--- src/rtl/tile_map_ctrl.sv ---
// Write-port scheduler (host vs. fill engine) and read sequencer for the 80x60 tile-index RAM.
// Optional bounds checking of host writes is enabled with `define TILE_MAP_CTRL_BOUNDS_CHECK_EN.
//
// state | meaning
// IDLE  | host owns the write port; fill_start launches a sweep
// FILL  | fill engine writes one tile per cycle in row-major order
module tile_map_ctrl #(
  parameter int COLS = 80,
  parameter int ROWS = 60,
  parameter int TW   = 6
) (
  input  logic          clk,
  input  logic          rst,
  input  logic          host_req,
  input  logic [6:0]    host_x,
  input  logic [5:0]    host_y,
  input  logic [TW-1:0] host_v,
  output logic          host_ready,
  input  logic          fill_start,
  input  logic [TW-1:0] fill_v,
  output logic          fill_busy,
  output logic          fill_done,
  input  logic          disp_req,
  input  logic [6:0]    disp_x,
  input  logic [5:0]    disp_y,
  output logic [TW-1:0] disp_tile,
  output logic          disp_valid,
  output logic          tm_w,
  output logic [6:0]    tm_write_x,
  output logic [5:0]    tm_write_y,
  output logic [TW-1:0] tm_v,
  output logic          tm_r,
  output logic [6:0]    tm_x,
  output logic [5:0]    tm_y,
  input  logic [TW-1:0] tm_o
`ifdef TILE_MAP_CTRL_BOUNDS_CHECK_EN
  ,
  output logic          oob_err
`endif
);

  typedef enum logic {IDLE, FILL} state_t;

  localparam logic [6:0] X_LAST = 7'(COLS - 1);
  localparam logic [5:0] Y_LAST = 6'(ROWS - 1);

  state_t        state;
  logic [6:0]    cx;
  logic [5:0]    cy;
  logic [TW-1:0] fill_val;
  logic          host_acc;
  logic          fill_last;

  assign host_ready = (state == IDLE) && !fill_start;
  assign host_acc   = host_req && host_ready;
  assign fill_last  = (cx == X_LAST) && (cy == Y_LAST);

  // Read port is a straight pass-through; only the valid strobe is pipelined.
  assign tm_r      = disp_req;
  assign tm_x      = disp_x;
  assign tm_y      = disp_y;
  assign disp_tile = tm_o;

`ifdef TILE_MAP_CTRL_BOUNDS_CHECK_EN
  logic host_oob;
  assign host_oob = (host_x >= 7'(COLS)) || (host_y >= 6'(ROWS));
`endif

  always_ff @(posedge clk or posedge rst) begin
    if (rst) begin
      state      <= IDLE;
      cx         <= '0;
      cy         <= '0;
      fill_val   <= '0;
      fill_busy  <= 1'b0;
      fill_done  <= 1'b0;
      disp_valid <= 1'b0;
      tm_w       <= 1'b0;
      tm_write_x <= '0;
      tm_write_y <= '0;
      tm_v       <= '0;
`ifdef TILE_MAP_CTRL_BOUNDS_CHECK_EN
      oob_err    <= 1'b0;
`endif
    end else begin
      disp_valid <= disp_req;
      fill_done  <= 1'b0;
      case (state)
        IDLE: begin
          if (fill_start) begin
            // The (0,0) write goes out in the very first FILL cycle.
            state      <= FILL;
            fill_val   <= fill_v;
            cx         <= '0;
            cy         <= '0;
            fill_busy  <= 1'b1;
            tm_w       <= 1'b1;
            tm_write_x <= '0;
            tm_write_y <= '0;
            tm_v       <= fill_v;
          end else if (host_acc) begin
            tm_write_x <= host_x;
            tm_write_y <= host_y;
            tm_v       <= host_v;
`ifdef TILE_MAP_CTRL_BOUNDS_CHECK_EN
            tm_w       <= !host_oob;
            if (host_oob) oob_err <= 1'b1;
`else
            tm_w       <= 1'b1;
`endif
          end else begin
            tm_w <= 1'b0;
          end
        end
        FILL: begin
          // cx/cy track the tile being written during the current cycle.
          if (fill_last) begin
            state     <= IDLE;
            fill_busy <= 1'b0;
            fill_done <= 1'b1;
            tm_w      <= 1'b0;
          end else begin
            if (cx == X_LAST) begin
              cx         <= '0;
              cy         <= cy + 6'd1;
              tm_write_x <= '0;
              tm_write_y <= cy + 6'd1;
            end else begin
              cx         <= cx + 7'd1;
              tm_write_x <= cx + 7'd1;
              tm_write_y <= cy;
            end
            tm_w <= 1'b1;
            tm_v <= fill_val;
          end
        end
        default: begin
          state     <= IDLE;
          fill_busy <= 1'b0;
          tm_w      <= 1'b0;
        end
      endcase
    end
  end

endmodule

--- config.mk ---
export PLATFORM = ihp-sg13g2
export DESIGN_NAME = tile_map_ctrl
export DESIGN_NICKNAME = d
export VERILOG_FILES = /design/src/rtl/tile_map_ctrl.sv
export SDC_FILE = /design/constraint.sdc
export NUM_CORES = 1
export LEC_CHECK = 0
export BUFFER_PORTS_ARGS = -buffer_cell sg13g2_buf_2
export CAP_MARGIN = 20
export CORE_MARGIN = 22
export CORE_UTILIZATION = 55
export CTS_CLUSTER_SIZE = 8
export DETAILED_ROUTE_END_ITERATION = 8
export PLACE_DENSITY_LB_ADDON = 0.3
export SLEW_MARGIN = 20
export SYNTH_ARGS = -nofsm -noshare
export SYNTH_HDL_FRONTEND = slang
export SYNTH_SLANG_ARGS = --single-unit
--- constraint.sdc ---
create_clock -name clk -period 3.6 [get_ports clk]
set_input_delay 0.18 -clock clk [delete_from_list [all_inputs] [get_ports clk]]
set_output_delay 0.18 -clock clk [all_outputs]
set_load 0.05 [all_outputs]
==> results.sh, run 1 <==
export IMPL_status="finished clean"
export IMPL_area_delta_synth_final_pct=10.1
export IMPL_wl_per_cell_um=24.0
export IMPL_drv_fanout=0
export IMPL_cts_sinks=43
export IMPL_power_density_nw_per_um2=294
export IMPL_rr_endpoint="tm_write_x[6]$_DFFE_PP0P_"
export IMPL_worstRegToRegCells=7
export IMPL_finalSetupViolCount=0
export IMPL_period_share_pct=53.2
export IMPL_ios=93
export IMPL_drive_above_1_share_pct=20.2
export IMPL_fin_skew_ns=0.00695
export IMPL_io_buffer_count=54
export IMPL_rsz0062_at_grt="no"
export IMPL_ctsHoldBuffers=0
export IMPL_die_w_um=132
export IMPL_synth_seq_cells=43
export IMPL_timing_setup_tns_ns=0
export IMPL_via_count=1899
export IMPL_drt_initial_drc_count=111
export IMPL_htree_levels=3
export IMPL_dieArea_um2=17400
export IMPL_ys_warn_count=1
export IMPL_synthMuxAreaShare_pct=2.57
export IMPL_r2r_slack_ns=1.68
export IMPL_ys_flop_type="dfrbpq_1"
export IMPL_cts_buffers=9
export IMPL_max_freq_mhz=522
export IMPL_vdd_drop_max_v=0.00193
export IMPL_finalCriticalPeriod_ns=1.92
export IMPL_cap_violations=0
export IMPL_final_nets=368
export IMPL_dp_slack_ns=1.69
export IMPL_hold_path_class="primary input to register"
export IMPL_start_kind="register"
export IMPL_finalHoldViolations=0
export IMPL_gp_congestion=0.536
export IMPL_firstDrtPassIters=4
export IMPL_worst_pin_slew_ns=0.391
export IMPL_cts_tree="built"
export IMPL_postCtsSetupRepairBufs=0
export IMPL_clockRootBuffer="buf_4"
export IMPL_grt_busiest_layer="Metal2"
export IMPL_nWellTaps=0
export IMPL_grt_use_metal2_pct=16.1
export IMPL_start_util_pct=55.7
export IMPL_cp_arrival_ns=2.02
export IMPL_path_clk_slew_ns=0.05
export IMPL_leakagePower_nw=204
export IMPL_critPathKind="register to register"
export IMPL_ant_nets=0
export IMPL_synth_comb_area_leader="simple AND/OR/NAND/NOR gates"
export IMPL_cp_required_ns=3.70
export IMPL_ys_types=25
export IMPL_dpl_hpwl_mm=6.29
export IMPL_grt_max_degree=9
export IMPL_r2r_start="cx[1]$_DFFE_PP0P_"
export IMPL_relSlewSlack_pct=84.4
export IMPL_holdPathEnd="disp_valid$_DFF_PP0_"
export IMPL_min_delay_start="disp_req"
export IMPL_endpoint_kind="register"
export IMPL_fin_ws_ns=1.68
export IMPL_core_area_um2=7600
export IMPL_avgSynthCellArea_um2=15.7
export IMPL_synth_xor_area_share_pct=3.43
export IMPL_synth_simple_area_share_pct=17.4
export IMPL_finalMaxSlewViolations=0
export IMPL_syn_num_nets=318
export IMPL_grt_pass1_vias=1892
export IMPL_grt_pass1_wl_mm=11.7
export IMPL_diodes=0
export IMPL_max_clock_path_buffers=2
export IMPL_syn_inst=269
export IMPL_syn_area_um2=4230
export IMPL_synth_compound_area_share_pct=15.3
export IMPL_holdPathStages=1
export IMPL_clkLatencyLatePin_ns=0.23
export IMPL_vias_per_cell=5.90
export IMPL_fp_dieH_um=132
export IMPL_num_rows=23
export IMPL_drc_errors=0
export IMPL_critPathMaxFanout=8
export IMPL_use_metal3_pct=9.18
export IMPL_overflow=0
export IMPL_grt_use_metal4_pct=0
export IMPL_n_fill_cell=419
export IMPL_antenna_found_initial=0
export IMPL_drt_wl_total_mm=7.73
export IMPL_cts_resized=0
export IMPL_fin_total_pwr_mw=1.37
export IMPL_ys_seq_area_share_pct=49.8
export IMPL_grtUsageTotal_pct=6.10
==> Yosys cell counts (all sizes together) (6+ instances only) <==
cell / number / area [um2]
nor2b: 10 / 90.7
nand3: 8 / 72.6
a21oi: 25 / 227
o21ai: 35 / 318
inv: 18 / 98.0
nand2b: 9 / 87.1
dfrbpq: 43 / 2110
mux2: 6 / 109
nand2: 31 / 225
a22oi: 6 / 65.1
nor3: 7 / 63.5
buf: 38 / 388
==> per-stage QoR <==
step           util [%]  hold WS, ns  area, um2  cells
4_1_cts            61.3       0.0335       4660    322
5_1_grt            61.3       0.0141       4660    322
3_3_place_gp       59.3        0.271       4500    308
6_report           61.3       0.0462       4660    322
2_1_floorplan         -        0.212       4230    269
3_5_place_dp       59.3        0.275       4500    308
==> power by group <==
part	total, mW	switching, mW	internal (mW)
combinational	0.326	0.206	0.120
clock	0.202	0.105	0.0960
sequential	0.841	0.0576	0.784
total	1.37	0.369	0.999
==> critical path: stages (launching register included) <==
cell and delay (ns):
dfrbpq_1 0.26, nand4_1 0.38, or3_2 0.31, o21ai_1 0.31, buf_1 0.22, buf_1 0.19
nand2_1 0.09, o21ai_1 0.04
==> registers in the layout, indices dropped and copies added (netlist names) <==
| signal | flops |
|---|---|
| cx | 7 |
| tm_write_x | 7 |
| cy | 6 |
| fill_val | 6 |
| tm_v | 6 |
| tm_write_y | 6 |
| disp_valid | 1 |
| fill_busy | 1 |
| fill_done | 1 |
| state | 1 |
| tm_w | 1 |
==> how the worst max path moves through the flow <==
stage	startpoint	end	slack [ns]
final	cx[1]$_DFFE_PP0P_	tm_write_x[6]$_DFFE_PP0P_	1.68
after global routing	cx[1]$_DFFE_PP0P_	tm_write_y[0]$_DFFE_PP0P_	1.53
after CTS	cx[1]$_DFFE_PP0P_	tm_write_x[6]$_DFFE_PP0P_	1.68
after detailed placement	cx[1]$_DFFE_PP0P_	tm_write_x[6]$_DFFE_PP0P_	1.69
after global placement	cx[1]$_DFFE_PP0P_	tm_write_x[0]$_DFFE_PP0P_	1.78
after floorplan	cx[1]$_DFFE_PP0P_	tm_write_x[0]$_DFFE_PP0P_	2.39
==> area by class of cell <==
class / count / area (um2) / area share, %
Timing Repair Buffer: 77 / 657 / 14.1
Clock buffer: 9 / 131 / 2.80
Sequential cell: 43 / 2110 / 45.2
Inverter: 18 / 98.0 / 2.10
Clock inverter: 5 / 27.2 / 0.584
Multi-Input combinational cell: 170 / 1640 / 35.2
==> cells in the final DEF, fill, tap and decap left out <==
cell type / netlist / routed
buf_2: 0 / 54
dfrbpq_1: 43 / 43
o21ai_1: 35 / 35
nand2_1: 31 / 31
a21oi_1: 25 / 25
inv_1: 18 / 23
buf_1: 30 / 23
nor2b_1: 10 / 10
buf_4: 2 / 9
nand2b_1: 8 / 8
nand3_1: 8 / 8
nor3_1: 7 / 7
mux2_1: 6 / 6
a22oi_1: 6 / 6
nand4_1: 5 / 5
xor2_1: 5 / 5
nor2_1: 5 / 5
xnor2_1: 5 / 5
nor4_1: 4 / 4
and2_1: 3 / 3
a21o_1: 3 / 3
nand2b_2: 1 / 1
or3_2: 1 / 1
or2_1: 1 / 1
and4_1: 1 / 1
==> routing by layer <==
metal / vias to the layer above / wire length (um) / part of all wire (%)
Metal1: 1023 / - / -
Metal2: 842 / 4190 / 54
Metal3: 34 / 3330 / 43
Metal4: 0 / 211 / 2.7
Metal5: - / 0 / 0
==> cell families after synthesis <==
logic type                after synthesis
AOI/OAI and AO/OA                      69
xor gates and xnor gates               10
DFF                                    43
buffers and inverters                  56
muxes                                   6
and+or+nand+nor                        85
(Power assumes the default switching activity.)
==> inputs of run 2 (changes only) <==
Settings changed: ABC_AREA set to 1, CORE_UTILIZATION 55 to 49.
Clock period 3.6 ns to 1.9 ns, I/O delays scaled along.
==> run 2 against run 1 <==
Register-to-register slack worse by 1.2 ns. Routed wire length shrank 5.8%. Critical path type unchanged. Worst hold slack better by 0.0049 ns. Sequential power is 89% higher. Largest cell class unchanged. Worst setup slack worse by 1.2 ns. Via count decreased by 7.4%. Utilization is 4.1 points lower.
==> results.sh, run 2 <==
export IMPL_final_cell_mix="buf_2 (54), nand2_1 (44), dfrbpq_1 (43)"
export IMPL_vdd_drop_max_v=0.00276
export IMPL_drt_wl_total_mm=7.28
export IMPL_cts_sinks=43
export IMPL_cts_tree="built"
export IMPL_crit_family="simple AND/OR/NAND/NOR gates"
export IMPL_ys_types=22
export IMPL_yosysTopAreaCell="dfrbpq_1"
export IMPL_synth_top_area_share_pct=55.4
export IMPL_grt_use_metal2_pct=16.1
export IMPL_gp_congestion=0.509
export IMPL_firstDrtPassIters=4
export IMPL_grt_max_degree=9
export IMPL_path_clk_slew_ns=0.05
export IMPL_finalHoldViolations=0
export IMPL_n_fill_cell=429
export IMPL_max_freq_mhz=714
export IMPL_cap_violations=0
export IMPL_cp_required_ns=2.00
export IMPL_finalSetupViolCount=0
export IMPL_finalMaxSlewViolations=0
export IMPL_cp_depth=9
export IMPL_holdPathEnd="fill_val[2]$_DFFE_PP0P_"
export IMPL_fp_dieH_um=132
export IMPL_drv_fanout=0
export IMPL_critPathKind="register to register"
export IMPL_ys_seq_area_share_pct=55.4
export IMPL_num_rows=23
export IMPL_critPathMaxFanout=8
export IMPL_area_delta_synth_final_pct=15.0
export IMPL_nWellTaps=0
export IMPL_endpoint_kind="register"
export IMPL_ant_nets=0
export IMPL_dpl_hpwl_mm=5.82
export IMPL_grt_pass1_wl_mm=11.2
export IMPL_multi_input_comb_area_um2=1310
export IMPL_grt_pass1_vias=1768
export IMPL_start_kind="register"
export IMPL_clockRootBuffer="buf_4"
export IMPL_avgSynthCellArea_um2=15.1
export IMPL_holdWs_ns=0.0510
export IMPL_die_w_um=132
export IMPL_htree_levels=3
export IMPL_regArea_um2=2110
export IMPL_antenna_found_initial=0
export IMPL_synthTopCellsByArea="dfrbpq_1 (55%), nand2_1 (8.4%), a21oi_1 (7.9%)"
export IMPL_grtUsageTotal_pct=5.86
export IMPL_status="finished clean"
export IMPL_wl_per_cell_um=23.5
export IMPL_ys_flop_type="dfrbpq_1"
export IMPL_postCtsSetupRepairBufs=0
export IMPL_drt_initial_drc_count=76
export IMPL_ios=93
export IMPL_grt_use_metal4_pct=0.108
export IMPL_leakagePower_nw=225
export IMPL_relSlewSlack_pct=87.8
export IMPL_cp_arrival_ns=1.50
export IMPL_syn_area_um2=3800
export IMPL_cpPeakStageDelay_ns=0.20
export IMPL_cts_buffers=9
export IMPL_vias_per_cell=5.67
export IMPL_drc_errors=0
export IMPL_final_nets=356
export IMPL_syn_inst=251
export IMPL_use_metal3_pct=8.29
export IMPL_worst_pin_slew_ns=0.306
export IMPL_syn_num_nets=300
export IMPL_drive_above_1_share_pct=22.3
export IMPL_synth_seq_cells=43
export IMPL_synth_common_cells="nand2_1 (44), dfrbpq_1 (43), a21oi_1 (33)"
export IMPL_via_count=1758
export IMPL_timing_setup_tns_ns=0
export IMPL_dieArea_um2=17400
export IMPL_overflow=0
export IMPL_top_regs="cx (7), tm_write_x (7)"
export IMPL_r2r_slack_ns=0.50
export IMPL_yosysMostFrequentCell="nand2_1"
export IMPL_core_area_um2=7640
export IMPL_worstRegToRegCells=9
export IMPL_clkLatencyLatePin_ns=0.22
export IMPL_crit_chain="nand2_2 > nor3_2 > nand4_1 > nor2_2 > nor2_2 > buf_1 > buf_1 > nor2_1 > a21oi_1"
export IMPL_period_share_pct=73.7
export IMPL_holdPathStages=3
export IMPL_diodes=0
export IMPL_ys_warn_count=1
export IMPL_power_density_nw_per_um2=595
export IMPL_cp_slowest_cell="dfrbpq_1"
export IMPL_critPathBufInv=2
export IMPL_grt_busiest_layer="Metal2"
export IMPL_final_common_cell="buf_2"
export IMPL_fin_skew_ns=0.00405
export IMPL_finalCriticalPeriod_ns=1.40
export IMPL_min_delay_start="fill_v[2]"
export IMPL_rsz0062_at_grt="no"
export IMPL_start_util_pct=49.8
export IMPL_io_buffer_count=54
export IMPL_max_clock_path_buffers=2
export IMPL_hold_path_class="primary input to register"
export IMPL_r2r_start="cx[0]$_DFFE_PP0P_"
export IMPL_rr_endpoint="tm_write_x[2]$_DFFE_PP0P_"
run 2: layer usage:
layer / routed length (um) / up-vias / part of all wire [%]
Metal1: - / 942 / -
Metal4: 135 / 4 / 1.9
Metal5: 15 / - / 0.21
Metal2: 4240 / 772 / 58
Metal3: 2890 / 40 / 40
run 2: where the power goes:
group	total (mW)	switching [mW]	internal, mW
clock	0.383	0.201	0.182
sequential	1.59	0.0778	1.52
combinational	0.622	0.415	0.207
run 2: area by class of cell:
| cell class | instances | area share, % |
|---|---|---|
| sequential | 43 | 48.2 |
| multi-input combinational | 152 | 29.9 |
| timing repair buffer | 74 | 14.7 |
| inverter | 27 | 3.49 |
| clock buffer | 9 | 2.99 |
| clock inverter | 5 | 0.623 |
run 2: worst max-delay path by stage:
stage / end / startpoint
2_1_floorplan: tm_write_x[1]$_DFFE_PP0P_ / cx[1]$_DFFE_PP0P_
3_3_place_gp: tm_write_x[2]$_DFFE_PP0P_ / cx[1]$_DFFE_PP0P_
3_5_place_dp: tm_write_x[2]$_DFFE_PP0P_ / cx[1]$_DFFE_PP0P_
4_1_cts: tm_write_x[2]$_DFFE_PP0P_ / cx[0]$_DFFE_PP0P_
5_1_grt: tm_write_x[0]$_DFFE_PP0P_ / cx[0]$_DFFE_PP0P_
6_report: tm_write_x[2]$_DFFE_PP0P_ / cx[0]$_DFFE_PP0P_
run 2: worst reg2reg max path, delay by kind of cell (launching register included):
| family | cells | stage delay [ns] |
|---|---|---|
| compound gates | 1 | 0.04 |
| buf+inv | 2 | 0.29 |
| flops | 1 | 0.20 |
| simple gates | 6 | 0.76 |
run 2: through the flow:
| step | total power [mW] | cell area [um2] | worst slack [ns] | util (%) | instances |
|---|---|---|---|---|---|
| after floorplan | 2.08 | 3800 | 0.653 | - | 251 |
| after global placement | 2.22 | 4190 | 0.584 | 54.9 | 295 |
| after detailed placement | 2.24 | 4190 | 0.500 | 54.9 | 295 |
| after CTS | 2.62 | 4370 | 0.487 | 57.2 | 310 |
| after global routing | 2.73 | 4370 | 0.328 | 57.2 | 310 |
| final | 2.60 | 4370 | 0.500 | 57.2 | 310 |
run 2: logic make-up after synthesis:
kind of cell,share of synthesized area [%]
AOI/OAI and AO/OA,14.8
buffers and inverters,10.1
and+or+nand+nor,19.6
DFF,55.4
run 2: what timing repair did:
action                    CTS  global route
hold buffers                1             0
hold endpoints to repair    1             0
gates resized for setup     0             0
==> inputs of run 3 (changes only) <==
Settings changed: CORE_UTILIZATION 49 to 45.
Clock period 1.9 ns to 1.26 ns, I/O delays scaled along.
==> run 3 against run 2 <==
First-iteration DRC count rose by 86%. Sequential power rose by 51%. Total power rose by 53%. Non-clock buffer count rose by 25. Register-to-register slack got worse by 0.46 ns. Utilization fell by 1.2 points. Sequential share of layout area fell by 2.9 points. Cell area rose by 6.6%. Combinational power rose by 60%. Highest routed layer is now Metal4.
==> results.sh, run 3 (synthesis gave the netlist of run 2 again) <==
export IMPL_firstDrtPassIters=4
export IMPL_gp_congestion=0.488
export IMPL_diodes=0
export IMPL_grt_pass1_wl_mm=11.8
export IMPL_holdPathEnd="fill_val[1]$_DFFE_PP0P_"
export IMPL_period_share_pct=96.7
export IMPL_grt_max_degree=9
export IMPL_max_clock_path_buffers=2
export IMPL_relSlewSlack_pct=90.4
export IMPL_drc_errors=0
export IMPL_top_regs="cx (7), tm_write_x (7)"
export IMPL_clock_power_share_pct=14.7
export IMPL_finalHoldViolations=0
export IMPL_hold_path_class="primary input to register"
export IMPL_status="finished clean"
export IMPL_p_int_mw=2.91
export IMPL_cts_buffers=9
export IMPL_min_delay_start="fill_v[1]"
export IMPL_cts_sinks=43
export IMPL_combinationalPowerShare_pct=25.0
export IMPL_vdd_drop_max_v=0.00847
export IMPL_final_core_util_pct=56.0
export IMPL_worstRegToRegCells=9
export IMPL_rsz0062_at_grt="yes"
export IMPL_wl_metal4_um=128
export IMPL_dieArea_um2=18500
export IMPL_final_nets=381
export IMPL_grtUsageTotal_pct=6.00
export IMPL_core_area_um2=8320
export IMPL_antenna_found_initial=0
export IMPL_power_density_nw_per_um2=854
export IMPL_final_cell_mix="buf_2 (63), nand2_1 (43), dfrbpq_1 (41)"
export IMPL_path_clk_slew_ns=0.05
export IMPL_n_fill_cell=485
export IMPL_cp_arrival_ns=1.33
export IMPL_grt_pass1_vias=1865
export IMPL_final_common_cell="buf_2"
export IMPL_leakagePower_nw=251
export IMPL_finalCriticalPeriod_ns=1.22
export IMPL_swShare_pct=26.9
export IMPL_rr_endpoint="tm_write_y[5]$_DFFE_PP0P_"
export IMPL_clkLatencyLatePin_ns=0.23
export IMPL_wl_metal2_mm=4.56
export IMPL_max_freq_mhz=821
export IMPL_start_util_pct=45.7
export IMPL_htree_levels=3
export IMPL_cp_required_ns=1.37
export IMPL_endpoint_kind="register"
export IMPL_drv_fanout=0
export IMPL_overflow=0
export IMPL_wl_per_cell_um=23.5
export IMPL_io_buffer_count=54
export IMPL_top_layer_used="Metal4"
export IMPL_drt_initial_drc_count=141
export IMPL_worst_pin_slew_ns=0.241
export IMPL_dpl_hpwl_mm=6.20
export IMPL_ios=93
export IMPL_switching_power_mw=1.07
export IMPL_cts_tree="built"
export IMPL_dp_cells=308
export IMPL_num_rows=24
export IMPL_clockRootBuffer="buf_4"
export IMPL_r2r_start="cx[1]$_DFFE_PP0P_"
export IMPL_finalSetupViolCount=0
export IMPL_sequentialPowerShare_pct=60.3
export IMPL_finalMaxSlewViolations=0
export IMPL_holdPathStages=3
export IMPL_critPathMaxFanout=4
export IMPL_layoutNonFillerInstCount=335
export IMPL_fp_dieH_um=136
export IMPL_area_delta_synth_final_pct=22.6
export IMPL_die_w_um=136
export IMPL_wl_metal3_mm=3.17
export IMPL_via_count=1858
export IMPL_vias_per_cell=5.55
export IMPL_cap_violations=0
export IMPL_nWellTaps=0
export IMPL_r2r_slack_ns=0.04
export IMPL_drt_wl_total_mm=7.86
export IMPL_fin_skew_ns=0.00623
export IMPL_drive_above_1_share_pct=27.5
export IMPL_holdWs_ns=0.0237
export IMPL_start_kind="register"
export IMPL_critPathKind="register to register"
export IMPL_ant_nets=0
[run 3: cell types whose count changed in the layout (fill, tap and decap cells not counted), sizes merged]
cell / previous run / this run
buf: 82 / 107
[run 3: final cells by class]
cell class	count	area, um2	area share, %
clock inverters	5	27.2	0.584
inverters	27	152	3.27
clock buffers	9	131	2.80
repair buffers	99	882	18.9
flip-flops and latches	43	2110	45.3
multi-input cells	152	1360	29.1
[run 3: how the worst max path moves through the flow]
| stage | startpoint | depth (start not counted) | endpoint | slack [ns] |
|---|---|---|---|---|
| global route | cx[1]$_DFFE_PP0P_ | 9 | tm_write_y[5]$_DFFE_PP0P_ | -0.08 |
| global placement | cx[6]$_DFFE_PP0P_ | 9 | tm_write_y[5]$_DFFE_PP0P_ | 0.07 |
| finish | cx[1]$_DFFE_PP0P_ | 9 | tm_write_y[5]$_DFFE_PP0P_ | 0.04 |
| detailed placement | cx[6]$_DFFE_PP0P_ | 9 | tm_write_y[5]$_DFFE_PP0P_ | 0.02 |
| CTS | cx[6]$_DFFE_PP0P_ | 9 | tm_write_y[5]$_DFFE_PP0P_ | 0.003 |
| floorplan | cx[1]$_DFFE_PP0P_ | 9 | tm_write_x[1]$_DFFE_PP0P_ | 0.01 |
[run 3: repair_timing]
| action | in CTS | in global routing |
|---|---|---|
| setup buffers | 0 | 13 |
| setup endpoints to repair | 0 | 28 |
| resized for setup | 0 | 21 |
| hold buffers | 1 | 0 |
| hold endpoints to repair | 1 | 0 |
[run 3: worst max-delay path, stage by stage (launching register included)]
cell      delay, ns
dfrbpq_2       0.19
nand2_2        0.06
nor3_2         0.12
nand4_1        0.16
buf_2          0.14
nor2_2         0.08
nand3_1        0.13
nand2_1        0.09
nand2_2        0.06
a21oi_2        0.07
[run 3: metrics by stage]
stage / setup WS, ns / TNS, ns / total power [mW] / area, um2
2_1_floorplan: 0.0135 / 0 / 3.14 / 3800
3_3_place_gp: 0.0681 / 0 / 3.37 / 4300
3_5_place_dp: 0.0241 / 0 / 3.39 / 4300
4_1_cts: 0.00254 / 0 / 3.98 / 4470
5_1_grt: -0.0821 / -0.470 / 4.18 / 4660
6_report: 0.0419 / 0 / 3.98 / 4660
[run 3: power by group through the flow]
| stage | Clock [mW] | Combinational, mW | Sequential (mW) |
|---|---|---|---|
| final | 0.585 | 0.994 | 2.40 |
| after CTS | 0.605 | 0.978 | 2.40 |
| after detailed placement | 0 | 0.970 | 2.42 |
| after global placement | 0 | 0.962 | 2.41 |
| after global routing | 0.658 | 1.09 | 2.43 |
| after floorplan | 0 | 0.439 | 2.70 |
[run 3: per-layer routing]
layer,up-vias,global-route usage [%]
Metal4,0,0.0264
Metal2,833,16.1
Metal3,28,8.80
Metal1,997,-
Metal5,-,0
